--- config.mk ---
export PLATFORM = ihp-sg13g2
export DESIGN_NAME = core_avl_arb
export DESIGN_NICKNAME = d
export VERILOG_FILES = /design/src/rtl/core_avl_arb.sv
export SDC_FILE = /design/constraint.sdc
export NUM_CORES = 1
export LEC_CHECK = 0
export ABC_CLOCK_PERIOD_IN_PS = 1200
export BUFFER_PORTS_ARGS = -buffer_cell sg13g2_buf_2
export CORE_MARGIN = 22
export CORE_UTILIZATION = 25
export CTS_BUF_LIST = sg13g2_buf_4 sg13g2_buf_8 sg13g2_buf_16
export DETAILED_ROUTE_END_ITERATION = 8
export GPL_TIMING_DRIVEN = 1
export PLACE_DENSITY = 0.68
export REMOVE_ABC_BUFFERS = 1
export SLEW_MARGIN = 20
export SYNTH_ARGS = -nofsm -noshare
export SYNTH_HDL_FRONTEND = slang
export SYNTH_SLANG_ARGS = --single-unit
--- constraint.sdc ---
create_clock -name clk -period 1.2 [get_ports clk]
set_clock_uncertainty 0.05 [all_clocks]
set_input_delay 0 -clock clk [delete_from_list [all_inputs] [get_ports clk]]
set_output_delay 0 -clock clk [all_outputs]
set_load 0.005 [all_outputs]
--- src/rtl/core_avl_arb.sv ---
// ============================================================================
// Module      : core_avl_arb
// Description : Arbiter that merges the core's instruction-fetch (m0) and data
//               (m1) Avalon-MM masters onto one memory-side master port.
//               Command phase uses round-robin arbitration. In-order read
//               responses are routed back through an ID FIFO.
// Revision    : 1.0 - initial release
// ============================================================================
`default_nettype none

module core_avl_arb #(
    parameter int ADDR_W   = 32,
    parameter int DATA_W   = 32,
    parameter int MAX_PEND = 4
) (
    input  logic                clk,
    input  logic                rest,
    // Instruction-fetch master
    input  logic [ADDR_W-1:0]   m0_address,
    input  logic [DATA_W/8-1:0] m0_byte_en,
    input  logic                m0_read,
    input  logic                m0_write,
    input  logic [DATA_W-1:0]   m0_write_data,
    output logic                m0_wait_request,
    output logic [DATA_W-1:0]   m0_read_data,
    output logic                m0_read_data_valid,
    // Data master
    input  logic [ADDR_W-1:0]   m1_address,
    input  logic [DATA_W/8-1:0] m1_byte_en,
    input  logic                m1_read,
    input  logic                m1_write,
    input  logic [DATA_W-1:0]   m1_write_data,
    output logic                m1_wait_request,
    output logic [DATA_W-1:0]   m1_read_data,
    output logic                m1_read_data_valid,
    // Memory-side master
    output logic [ADDR_W-1:0]   s_address,
    output logic [DATA_W/8-1:0] s_byte_en,
    output logic                s_read,
    output logic                s_write,
    output logic [DATA_W-1:0]   s_write_data,
    input  logic                s_wait_request,
    input  logic [DATA_W-1:0]   s_read_data,
    input  logic                s_read_data_valid,
    output logic                err_unexp_rsp
);

    localparam int                c_PTR_W = $clog2(MAX_PEND);
    localparam int                c_CNT_W = c_PTR_W + 1;
    localparam logic [c_CNT_W-1:0] c_FULL = c_CNT_W'(MAX_PEND);

    typedef enum logic [0:0] {
        ST_ARB  = 1'b0,
        ST_LOCK = 1'b1
    } state_t;

    state_t               state_q, state_d;
    logic                 lock_id_q, lock_id_d;
    logic                 last_grant_q, last_grant_d;
    logic [MAX_PEND-1:0]  id_mem_q;
    logic [c_PTR_W-1:0]   wr_ptr_q, rd_ptr_q;
    logic [c_CNT_W-1:0]   count_q, count_d;
    logic                 err_q;

    logic w_req0, w_req1;
    logic w_gnt_valid, w_gnt_id;
    logic w_gnt_read, w_gnt_write;
    logic w_fifo_full, w_fifo_empty;
    logic w_accept, w_push, w_pop, w_head;

    assign w_req0 = m0_read | m0_write;
    assign w_req1 = m1_read | m1_write;

    // Grant selection: locked grant wins; otherwise round-robin on contention.
    always_comb begin
        w_gnt_valid = 1'b0;
        w_gnt_id    = 1'b0;
        if (state_q == ST_LOCK) begin
            w_gnt_valid = 1'b1;
            w_gnt_id    = lock_id_q;
        end else if (w_req0 && w_req1) begin
            w_gnt_valid = 1'b1;
            w_gnt_id    = ~last_grant_q;
        end else if (w_req0) begin
            w_gnt_valid = 1'b1;
            w_gnt_id    = 1'b0;
        end else if (w_req1) begin
            w_gnt_valid = 1'b1;
            w_gnt_id    = 1'b1;
        end
    end

    // Read wins over a simultaneous (illegal) write.
    assign w_gnt_read  = w_gnt_id ? m1_read : m0_read;
    assign w_gnt_write = w_gnt_id ? (m1_write & ~m1_read) : (m0_write & ~m0_read);

    assign w_fifo_full  = (count_q == c_FULL);
    assign w_fifo_empty = (count_q == '0);

    assign s_read       = w_gnt_valid & w_gnt_read & ~w_fifo_full;
    assign s_write      = w_gnt_valid & w_gnt_write;
    assign s_address    = (w_gnt_valid && w_gnt_id) ? m1_address    : m0_address;
    assign s_byte_en    = (w_gnt_valid && w_gnt_id) ? m1_byte_en    : m0_byte_en;
    assign s_write_data = (w_gnt_valid && w_gnt_id) ? m1_write_data : m0_write_data;

    assign w_accept        = (s_read | s_write) & ~s_wait_request;
    assign m0_wait_request = ~(w_accept & ~w_gnt_id);
    assign m1_wait_request = ~(w_accept &  w_gnt_id);

    // Full FIFO already blocks s_read, so push never collides with a full FIFO.
    assign w_push = w_accept & s_read;
    assign w_pop  = s_read_data_valid & ~w_fifo_empty;
    assign w_head = id_mem_q[rd_ptr_q];

    assign m0_read_data       = s_read_data;
    assign m1_read_data       = s_read_data;
    assign m0_read_data_valid = w_pop & ~w_head;
    assign m1_read_data_valid = w_pop &  w_head;
    assign err_unexp_rsp      = err_q;

    always_comb begin
        state_d      = ST_ARB;
        lock_id_d    = lock_id_q;
        last_grant_d = last_grant_q;
        count_d      = count_q;
        if ((s_read || s_write) && s_wait_request) begin
            state_d   = ST_LOCK;
            lock_id_d = w_gnt_id;
        end
        if (w_accept) begin
            last_grant_d = w_gnt_id;
        end
        case ({w_push, w_pop})
            2'b10:   count_d = count_q + 1'b1;
            2'b01:   count_d = count_q - 1'b1;
            default: count_d = count_q;
        endcase
    end

    always_ff @(posedge clk) begin
        if (rest) begin
            state_q      <= ST_ARB;
            lock_id_q    <= 1'b0;
            last_grant_q <= 1'b1;
            id_mem_q     <= '0;
            wr_ptr_q     <= '0;
            rd_ptr_q     <= '0;
            count_q      <= '0;
            err_q        <= 1'b0;
        end else begin
            state_q      <= state_d;
            lock_id_q    <= lock_id_d;
            last_grant_q <= last_grant_d;
            count_q      <= count_d;
            if (w_push) begin
                id_mem_q[wr_ptr_q] <= w_gnt_id;
                wr_ptr_q           <= wr_ptr_q + 1'b1;
            end
            if (w_pop) begin
                rd_ptr_q <= rd_ptr_q + 1'b1;
            end
            if (s_read_data_valid && w_fifo_empty) begin
                err_q <= 1'b1;
            end
        end
    end

endmodule

`default_nettype wire

==> impl_metrics.env, run 1 <==
export IMPL_num_rows=30
export IMPL_setup_slack_ps=-78.4
export IMPL_cts_root_buf="buf_4"
export IMPL_path_class="register to output pin"
export IMPL_worstReg2RegStart="last_grant_q$_SDFFE_PP1P_"
export IMPL_gp_congestion=0.631
export IMPL_reg2reg_depth=7
export IMPL_clockBufferDepth=2
export IMPL_cp_arrival_ps=1230
export IMPL_crit_required_ps=1150
export IMPL_avgSynthCellArea_um2=13.9
export IMPL_synth_warnings=1
export IMPL_fp_coreArea_um2=13200
export IMPL_place_ws_ps=30.6
export IMPL_synth_comb_area_leader="multiplexers"
export IMPL_fmax_ghz=0.782
export IMPL_remaining_drc_errors=0
export IMPL_rsz0062_at_grt="yes"
export IMPL_antenna_found_initial=0
export IMPL_fin_area_um2=6400
export IMPL_worst_setup_path_end_kind="output pin"
export IMPL_slew_viol_final=0
export IMPL_hold_path_class="input pin to register"
export IMPL_yosysUniqueCellTypes=26
export IMPL_start_util_pct=25.9
export IMPL_first_pass_iters=4
export IMPL_maxSlewHeadroom_pct=89.3
export IMPL_overflow=0
export IMPL_failed_checks="setup timing"
export IMPL_register_area_um2=738
export IMPL_worstMarginPinSlew_ps=268
export IMPL_syn2layout_area_growth_pct=86.8
export IMPL_place_area_um2=5270
export IMPL_drive_gt1_share_pct=53.0
export IMPL_final_fill_count=778
export IMPL_status="finished, violations left"
export IMPL_seq_area_frac_synth_pct=21.4
export IMPL_n_antenna_cell=0
export IMPL_synth_compound_area_share_pct=5.24
export IMPL_io_pins=315
export IMPL_multi_input_area_um2=2100
export IMPL_ant_nets=0
export IMPL_gr_usage_all_layers_pct=9.39
export IMPL_numCtsBuffers=5
export IMPL_vias=2818
export IMPL_synth_most_common_cell="mux2_1"
export IMPL_dp_cells=431
export IMPL_totalWireLength_mm=19.7
export IMPL_vdd_ir_drop_max_v=0.00766
export IMPL_synth_area_leader_cell="mux2_1"
export IMPL_clk_latency_ps=190
export IMPL_tritoncts="done"
export IMPL_grt_use_metal4_pct=1.41
export IMPL_crit_fanout=4
export IMPL_synthMuxAreaShare_pct=41.9
export IMPL_vias_per_cell=5.81
export IMPL_wl_per_cell_um=40.6
export IMPL_setup_worst_path_start="state_q$_SDFF_PP0_"
export IMPL_path_cells="buf_1 -> a221oi_1 -> a21oi_2 -> o21ai_1 -> buf_2 -> nand2b_1 -> buf_2"
export IMPL_p_int_mw=1.94
export IMPL_power_frac_seq_pct=30.1
export IMPL_synthCells=246
export IMPL_die_area_um2=26000
export IMPL_yosys_area_top_type_share_pct=40.2
export IMPL_fin_cells=485
export IMPL_ys_flop_type="dfrbpq_1"
export IMPL_fp_dieH_um=161
export IMPL_synth_seq_cells=15
export IMPL_max_stage_delay_ps=260
export IMPL_crit_end="m0_wait_request"
export IMPL_drv_cap=0
export IMPL_worst_path_max_delay_cell="a221oi_1"
export IMPL_switchingPower_mw=0.777
export IMPL_metal2_usage_pct=24.1
export IMPL_hold_violations=0
export IMPL_busiest_layer="Metal2"
export IMPL_p_leak_nw=492
export IMPL_cp_start_kind="register"
export IMPL_clk_pin_slew_ps=30
export IMPL_power_frac_comb_pct=59.7
export IMPL_synthTopCellsByCount="mux2_1, buf_1, dfrbpq_1, nor2_1, a21oi_1"
export IMPL_drt_iter0_drc=183
export IMPL_nNetsFinal=662
export IMPL_yosys_top_cells_area="mux2_1, dfrbpq_1, buf_1, nor2_1, a21oi_1"
export IMPL_hpwl_mm=14.9
export IMPL_synth_xor_area_share_pct=2.12
export IMPL_regToRegEndpoint="count_q[1]$_SDFFE_PP0P_"
export IMPL_reg2reg_slack_ps=-30
export IMPL_swShare_pct=28.6
export IMPL_grt_first_pass_wirelength_mm=25.4
export IMPL_clkPwrFrac_pct=10.2
export IMPL_period_share_pct=107
export IMPL_grt_max_degree=9
export IMPL_grt_pass1_vias=2791
export IMPL_syn_area_um2=3430
export IMPL_grtUsagemetal3_pct=12.3
export IMPL_tap_cells=0
export IMPL_port_buffers=218
export IMPL_crit_top_cell="buf_2"
export IMPL_setup_viol=34
export IMPL_clkSinkCount=15
export IMPL_p_per_area_nw_per_um2=425
export IMPL_synthSimpleGateAreaFrac_pct=11.5
export IMPL_post_route_min_period_ps=1280
export IMPL_die_w_um=161
export IMPL_htreeDepth=2
export IMPL_drv_fanout=0
==> worst max-delay path: cells and delay by family (launching register included) <==
kind | cells | cell delay, ps
buffers and inverters | 3 | 290
AOI/OAI and AO/OA | 3 | 500
and+or+nand+nor | 1 | 60
DFF | 1 | 200
==> per-layer routing <==
layer | wire length (µm) | share of wire [%] | vias up
Metal5 | 790 | 4.0 | -
Metal4 | 986 | 5.0 | 69
Metal3 | 6850 | 35 | 140
Metal2 | 11000 | 56 | 1361
Metal1 | - | - | 1248
==> power by group through the flow <==
| stage | registers (mW) | clock network [mW] | logic [mW] |
|---|---|---|---|
| floorplan | 0.824 | 0 | 0.802 |
| global placement | 0.815 | 0 | 1.23 |
| detailed placement | 0.815 | 0 | 1.25 |
| finish | 0.818 | 0.277 | 1.62 |
| CTS | 0.811 | 0.278 | 1.45 |
| global route | 0.823 | 0.298 | 1.71 |
==> logic make-up (layout without fill, tap and decap cells) <==
family | count (synthesis) | count (layout)
XOR/XNOR | 5 | 5
buffers and inverters | 84 | 309
multiplexers | 78 | 78
AND/OR/NAND/NOR | 45 | 45
AO/OA/AOI/OAI | 18 | 18
other | 1 | 15
flip-flops | 15 | 15
==> state kept, by name, indices dropped and copies added (netlist names) <==
| register | count |
|---|---|
| count_q | 3 |
| err_unexp_rsp | 1 |
| id_mem_q | 4 |
| last_grant_q | 1 |
| lock_id_q | 1 |
| rd_ptr_q | 2 |
| state_q | 1 |
| wr_ptr_q | 2 |
==> repair_timing <==
| item | 4_1_cts | 5_1_grt |
|---|---|---|
| setup buffers | 7 | 9 |
| pin swaps | 3 | 3 |
| endpoints found under the hold margin | 64 | 0 |
| setup endpoints to repair | 56 | 72 |
| resized for setup | 24 | 22 |
| hold buffers | 32 | 0 |
==> how the worst min path moves through the flow <==
stage	cells after the start	startpoint	to
floorplan	0	s_read_data[0]	m0_read_data[0]
global placement	0	s_read_data[5]	m0_read_data[5]
detailed placement	0	s_read_data[5]	m0_read_data[5]
CTS	3	s_read_data_valid	err_unexp_rsp$_SDFFE_PP0P_
global route	3	s_read_data_valid	err_unexp_rsp$_SDFFE_PP0P_
finish	3	s_read_data_valid	err_unexp_rsp$_SDFFE_PP0P_
==> stage by stage <==
step | TNS [ps] | power [mW] | util (%) | hold WS (ps)
2_1_floorplan | -159990 | 1.63 | - | -50.0
3_3_place_gp | 0 | 2.04 | 39.8 | -49.9
3_5_place_dp | 0 | 2.06 | 39.8 | -49.9
4_1_cts | -892 | 2.54 | 46.0 | 4.25
5_1_grt | -3740 | 2.83 | 48.4 | 34.6
6_report | -375 | 2.72 | 48.4 | 14.5
==> area by class of cell <==
cell class              instances  area share [%]
multi-input cells             146            32.9
flip-flops and latches         15            11.5
clock inverters                 1          0.0850
inverters                       8           0.708
clock buffers                   5            1.13
tie cells                      15            1.70
repair buffers                295            52.0
==> cell usage in the layout, fill, tap and decap left out, types with 6 or more instances in the layout <==
master / n
nand2b_1: 6
dlygate4sd3_1: 32
tiehi: 15
nor2b_1: 7
dfrbpq_1: 13
a21oi_1: 8
buf_1: 20
nor2_1: 12
inv_1: 8
mux2_1: 76
buf_2: 228
buf_16: 11
(Power assumes the default switching activity.)
==> run 2: changes to the inputs <==
ABC_CLOCK_PERIOD_IN_PS = 1600   (was 1200)
CTS_CLUSTER_DIAMETER = 80   (was default)
SLEW_MARGIN = default   (was 20)
clock period = 1.6 ns   (was 1.2 ns; I/O delays follow)
==> impl_metrics.env, run 2 (synthesized netlist as in run 1, its figures left out) <==
export IMPL_fin_cells=462
export IMPL_fp_coreArea_um2=13200
export IMPL_path_class="register to register"
export IMPL_drv_cap=0
export IMPL_crit_required_ps=1620
export IMPL_grt_max_degree=9
export IMPL_post_route_min_period_ps=1460
export IMPL_crit_fanout=7
export IMPL_p_leak_nw=513
export IMPL_gr_usage_all_layers_pct=9.23
export IMPL_num_rows=30
export IMPL_totalWireLength_mm=19.1
export IMPL_layout_common_cells="buf_2, mux2_1, dlygate4sd3_1, buf_1"
export IMPL_hpwl_mm=14.7
export IMPL_antenna_found_initial=0
export IMPL_start_util_pct=25.9
export IMPL_numCtsBuffers=5
export IMPL_vias=2619
export IMPL_hold_violations=0
export IMPL_place_area_um2=5080
export IMPL_overflow=0
export IMPL_vias_per_cell=5.67
export IMPL_fp_dieH_um=161
export IMPL_clk_pin_slew_ps=40
export IMPL_wl_per_cell_um=41.4
export IMPL_tap_cells=0
export IMPL_status="complete, no violations"
export IMPL_gp_congestion=0.630
export IMPL_die_area_um2=26000
export IMPL_nNetsFinal=639
export IMPL_cp_start_kind="register"
export IMPL_drt_iter0_drc=188
export IMPL_clkSinkCount=15
export IMPL_cts_root_buf="buf_4"
export IMPL_hold_path_class="input pin to register"
export IMPL_clockBufferDepth=2
export IMPL_clk_latency_ps=190
export IMPL_layout_commonest_cell="buf_2"
export IMPL_dp_cells=419
export IMPL_hold_ws_ps=30.0
export IMPL_n_antenna_cell=0
export IMPL_cp_arrival_ps=1480
export IMPL_drive_gt1_share_pct=49.6
export IMPL_p_per_area_nw_per_um2=312
export IMPL_ant_nets=0
export IMPL_tritoncts="done"
export IMPL_syn2layout_area_growth_pct=67.2
export IMPL_grt_first_pass_wirelength_mm=24.5
export IMPL_regMostFlops="id_mem_q"
export IMPL_die_w_um=161
export IMPL_port_buffers=218
export IMPL_worst_setup_path_end_kind="register"
export IMPL_fin_area_um2=5740
export IMPL_fmax_ghz=0.684
export IMPL_reg2reg_slack_ps=140
export IMPL_vdd_ir_drop_max_v=0.00176
export IMPL_setup_viol=0
export IMPL_worstMarginPinSlew_ps=253
export IMPL_maxSlewHeadroom_pct=89.9
export IMPL_largest_reg_flops=4
export IMPL_remaining_drc_errors=0
export IMPL_total_power_mw=1.79
export IMPL_top_regs="id_mem_q (4), count_q (3)"
export IMPL_htreeDepth=2
export IMPL_grt_pass1_vias=2555
export IMPL_first_pass_iters=4
export IMPL_setup_tns_ps=0
export IMPL_period_share_pct=91.4
export IMPL_slew_viol_final=0
export IMPL_rsz0062_at_grt="no"
export IMPL_io_pins=315
export IMPL_drv_fanout=0
run 2: changes by cell type in the layout (fill, tap and decap cells not counted), sizes merged:
cell	change
buf	-25
dlygate4sd3	+2
run 2: routing by layer:
| layer | global-route usage (%) | wire, µm | share of wire [%] | up-vias |
|---|---|---|---|---|
| Metal5 | 1.10 | 583 | 3.0 | - |
| Metal1 | - | - | - | 1202 |
| Metal2 | 24.5 | 10800 | 57 | 1274 |
| Metal4 | 0.739 | 756 | 4.0 | 41 |
| Metal3 | 12.1 | 6940 | 36 | 102 |
run 2: path summary, 6_finish.rpt:
kind | start | depth (start not counted) | endpoint
worst max-delay path | count_q[0]$_SDFFE_PP0P_ | 6 | count_q[1]$_SDFFE_PP0P_
worst min register to register | err_unexp_rsp$_SDFFE_PP0P_ | 2 | err_unexp_rsp$_SDFFE_PP0P_
worst max register to register | count_q[0]$_SDFFE_PP0P_ | 6 | count_q[1]$_SDFFE_PP0P_
worst min-delay path | s_wait_request | 4 | state_q$_SDFF_PP0_
run 2: layout make-up:
| cell class | instances | area (µm²) |
|---|---|---|
| Fill cell | 830 | 7490 |
| Clock buffer | 5 | 72.6 |
| Inverter | 8 | 43.5 |
| Tie cell | 15 | 109 |
| Timing Repair Buffer | 272 | 2690 |
| Sequential cell | 15 | 735 |
| Clock inverter | 1 | 5.44 |
| Multi-Input combinational cell | 146 | 2080 |
run 2: report_power, final:
| part | switching, mW | internal [mW] |
|---|---|---|
| sequential | 0.0463 | 0.583 |
| combinational | 0.398 | 0.553 |
| clock | 0.0934 | 0.116 |
| total | 0.538 | 1.25 |
run 2: worst max-delay path: stages, from the launching register on:
cell,delay [ps]
dfrbpq_1,250
nor2_1,210
a21oi_1,120
a22oi_1,190
buf_1,170
mux2_2,210
mux2_1,140
run 2: timing repair:
action	4_1_cts	5_1_grt
hold buffers	34	0
setup buffers	0	3
setup endpoints to repair	0	1
gates resized for setup	0	0
endpoints found under the hold margin	70	0
run 2: metrics by stage:
| stage | utilization, % | worst slack, ps |
|---|---|---|
| 2_1_floorplan | - | -1940 |
| 4_1_cts | 43.2 | 107 |
| 6_report | 43.4 | 137 |
| 3_3_place_gp | 38.4 | 301 |
| 3_5_place_dp | 38.4 | 230 |
| 5_1_grt | 43.4 | 7.28 |
==> run 3: changes to the inputs <==
BUFFER_PORTS_ARGS = default   (was -buffer_cell sg13g2_buf_2)
CORE_UTILIZATION = 45   (was 25)
DONT_BUFFER_PORTS = 1   (was default)
PLACE_DENSITY = 0.63   (was 0.68)
==> impl_metrics.env, run 3 (synthesized netlist as in run 1, its figures left out) <==
export IMPL_status="complete, no violations"
export IMPL_largest_reg_flops=4
export IMPL_layout_common_cells="mux2_1, dlygate4sd3_1, dfrbpq_1, tiehi, buf_1"
export IMPL_period_share_pct=92.0
export IMPL_drv_fanout=0
export IMPL_start_util_pct=47.5
export IMPL_hold_violations=0
export IMPL_antenna_found_initial=0
export IMPL_tritoncts="done"
export IMPL_busiest_layer="Metal2"
export IMPL_setup_viol=0
export IMPL_grt_max_degree=18
export IMPL_tap_cells=0
export IMPL_grt_use_metal4_pct=1.53
export IMPL_fp_dieH_um=131
export IMPL_total_power_mw=1.52
export IMPL_fin_util_pct=53.1
export IMPL_p_per_area_nw_per_um2=395
export IMPL_clk_pin_slew_ps=40
export IMPL_drv_cap=0
export IMPL_clkSinkCount=15
export IMPL_numCtsBuffers=5
export IMPL_cts_hold_buf=36
export IMPL_io_pins=315
export IMPL_rsz0062_at_grt="no"
export IMPL_cp_arrival_ps=1420
export IMPL_remaining_drc_errors=0
export IMPL_clk_latency_ps=180
export IMPL_die_area_um2=17200
export IMPL_setup_slack_ps=128
export IMPL_hpwl_mm=12.6
export IMPL_path_class="register to output pin"
export IMPL_drt_iter0_drc=182
export IMPL_drive_gt1_share_pct=4.90
export IMPL_fp_coreArea_um2=7220
export IMPL_top_regs="id_mem_q (4), count_q (3)"
export IMPL_cp_start_kind="register"
export IMPL_cts_root_buf="buf_4"
export IMPL_worst_setup_path_end_kind="output pin"
export IMPL_n_antenna_cell=0
export IMPL_ant_nets=0
export IMPL_grtUsagemetal3_pct=18.2
export IMPL_layout_commonest_cell="mux2_1"
export IMPL_postCtsSetupBuffers=0
export IMPL_overflow=0
export IMPL_cts_resized=0
export IMPL_grt_pass1_vias=1810
export IMPL_p_leak_nw=242
export IMPL_wl_per_cell_um=66.5
export IMPL_fmax_ghz=0.679
export IMPL_place_ws_ps=290
export IMPL_post_route_min_period_ps=1470
export IMPL_nNetsFinal=422
export IMPL_port_buffers=0
export IMPL_die_w_um=131
export IMPL_crit_fanout=8
export IMPL_grt_first_pass_wirelength_mm=20.9
export IMPL_vias_per_cell=7.53
export IMPL_first_pass_iters=4
export IMPL_metal2_usage_pct=28.8
export IMPL_regMostFlops="id_mem_q"
export IMPL_gr_usage_all_layers_pct=12.2
export IMPL_crit_required_ps=1550
export IMPL_gp_congestion=0.731
export IMPL_vdd_ir_drop_max_v=0.00553
export IMPL_totalWireLength_mm=16.3
export IMPL_syn2layout_area_growth_pct=11.8
export IMPL_hold_path_class="input pin to register"
export IMPL_num_rows=22
export IMPL_htreeDepth=2
export IMPL_maxSlewHeadroom_pct=91.2
export IMPL_vias=1844
export IMPL_worstMarginPinSlew_ps=221
export IMPL_clockBufferDepth=2
export IMPL_slew_viol_final=0
[run 3: changes by cell type in the layout (fill, tap and decap cells not counted), sizes merged]
| cell | change |
|---|---|
| dlygate4sd3 | +2 |
| buf | -219 |
[run 3: through the flow]
step,area (µm²),hold WS [ps],setup TNS [ps],instances
after detailed placement,3150,-49.9,0,201
after global placement,3150,-49.9,0,201
after CTS,3820,3.62,0,243
after global routing,3830,17.4,0,245
final,3830,6.52,0,245
after floorplan,2970,-50.0,-129460,184
[run 3: final cells by class]
cell class                 count  area [µm²]
fill                         392        3390
multi-input combinational    146        2080
timing repair buffer          55         784
clock inverter                 1        5.44
clock buffer                   5        72.6
inverter                       8        43.5
tie                           15         109
sequential                    15         735
[run 3: metal layers]
layer | wire [µm] | part of all wire (%)
Metal2 | 8290 | 51
Metal5 | 629 | 3.9
Metal3 | 6620 | 41
Metal4 | 753 | 4.6
[run 3: worst paths after layout]
path	to	startpoint	slack, ps	cells after the start
min	count_q[2]$_SDFFE_PP0P_	s_read_data_valid	7	3
min reg2reg	err_unexp_rsp$_SDFFE_PP0P_	err_unexp_rsp$_SDFFE_PP0P_	250	2
max	s_address[6]	last_grant_q$_SDFFE_PP1P_	130	8
max reg2reg	count_q[1]$_SDFFE_PP0P_	count_q[0]$_SDFFE_PP0P_	250	6
[run 3: worst max-delay path, stage by stage, from the launching register on]
cell      delay [ps]
dfrbpq_1         200
o21ai_1           70
nand3_1          100
o21ai_1           70
buf_8            120
buf_8             80
buf_2            130
buf_1            220
mux2_1           240
[run 3: report_power, final]
| group | internal, mW | total, mW | switching, mW |
|---|---|---|---|
| clock | 0.116 | 0.209 | 0.0928 |
| sequential | 0.583 | 0.624 | 0.0405 |
| combinational | 0.372 | 0.682 | 0.311 |
| total | 1.07 | 1.52 | 0.444 |
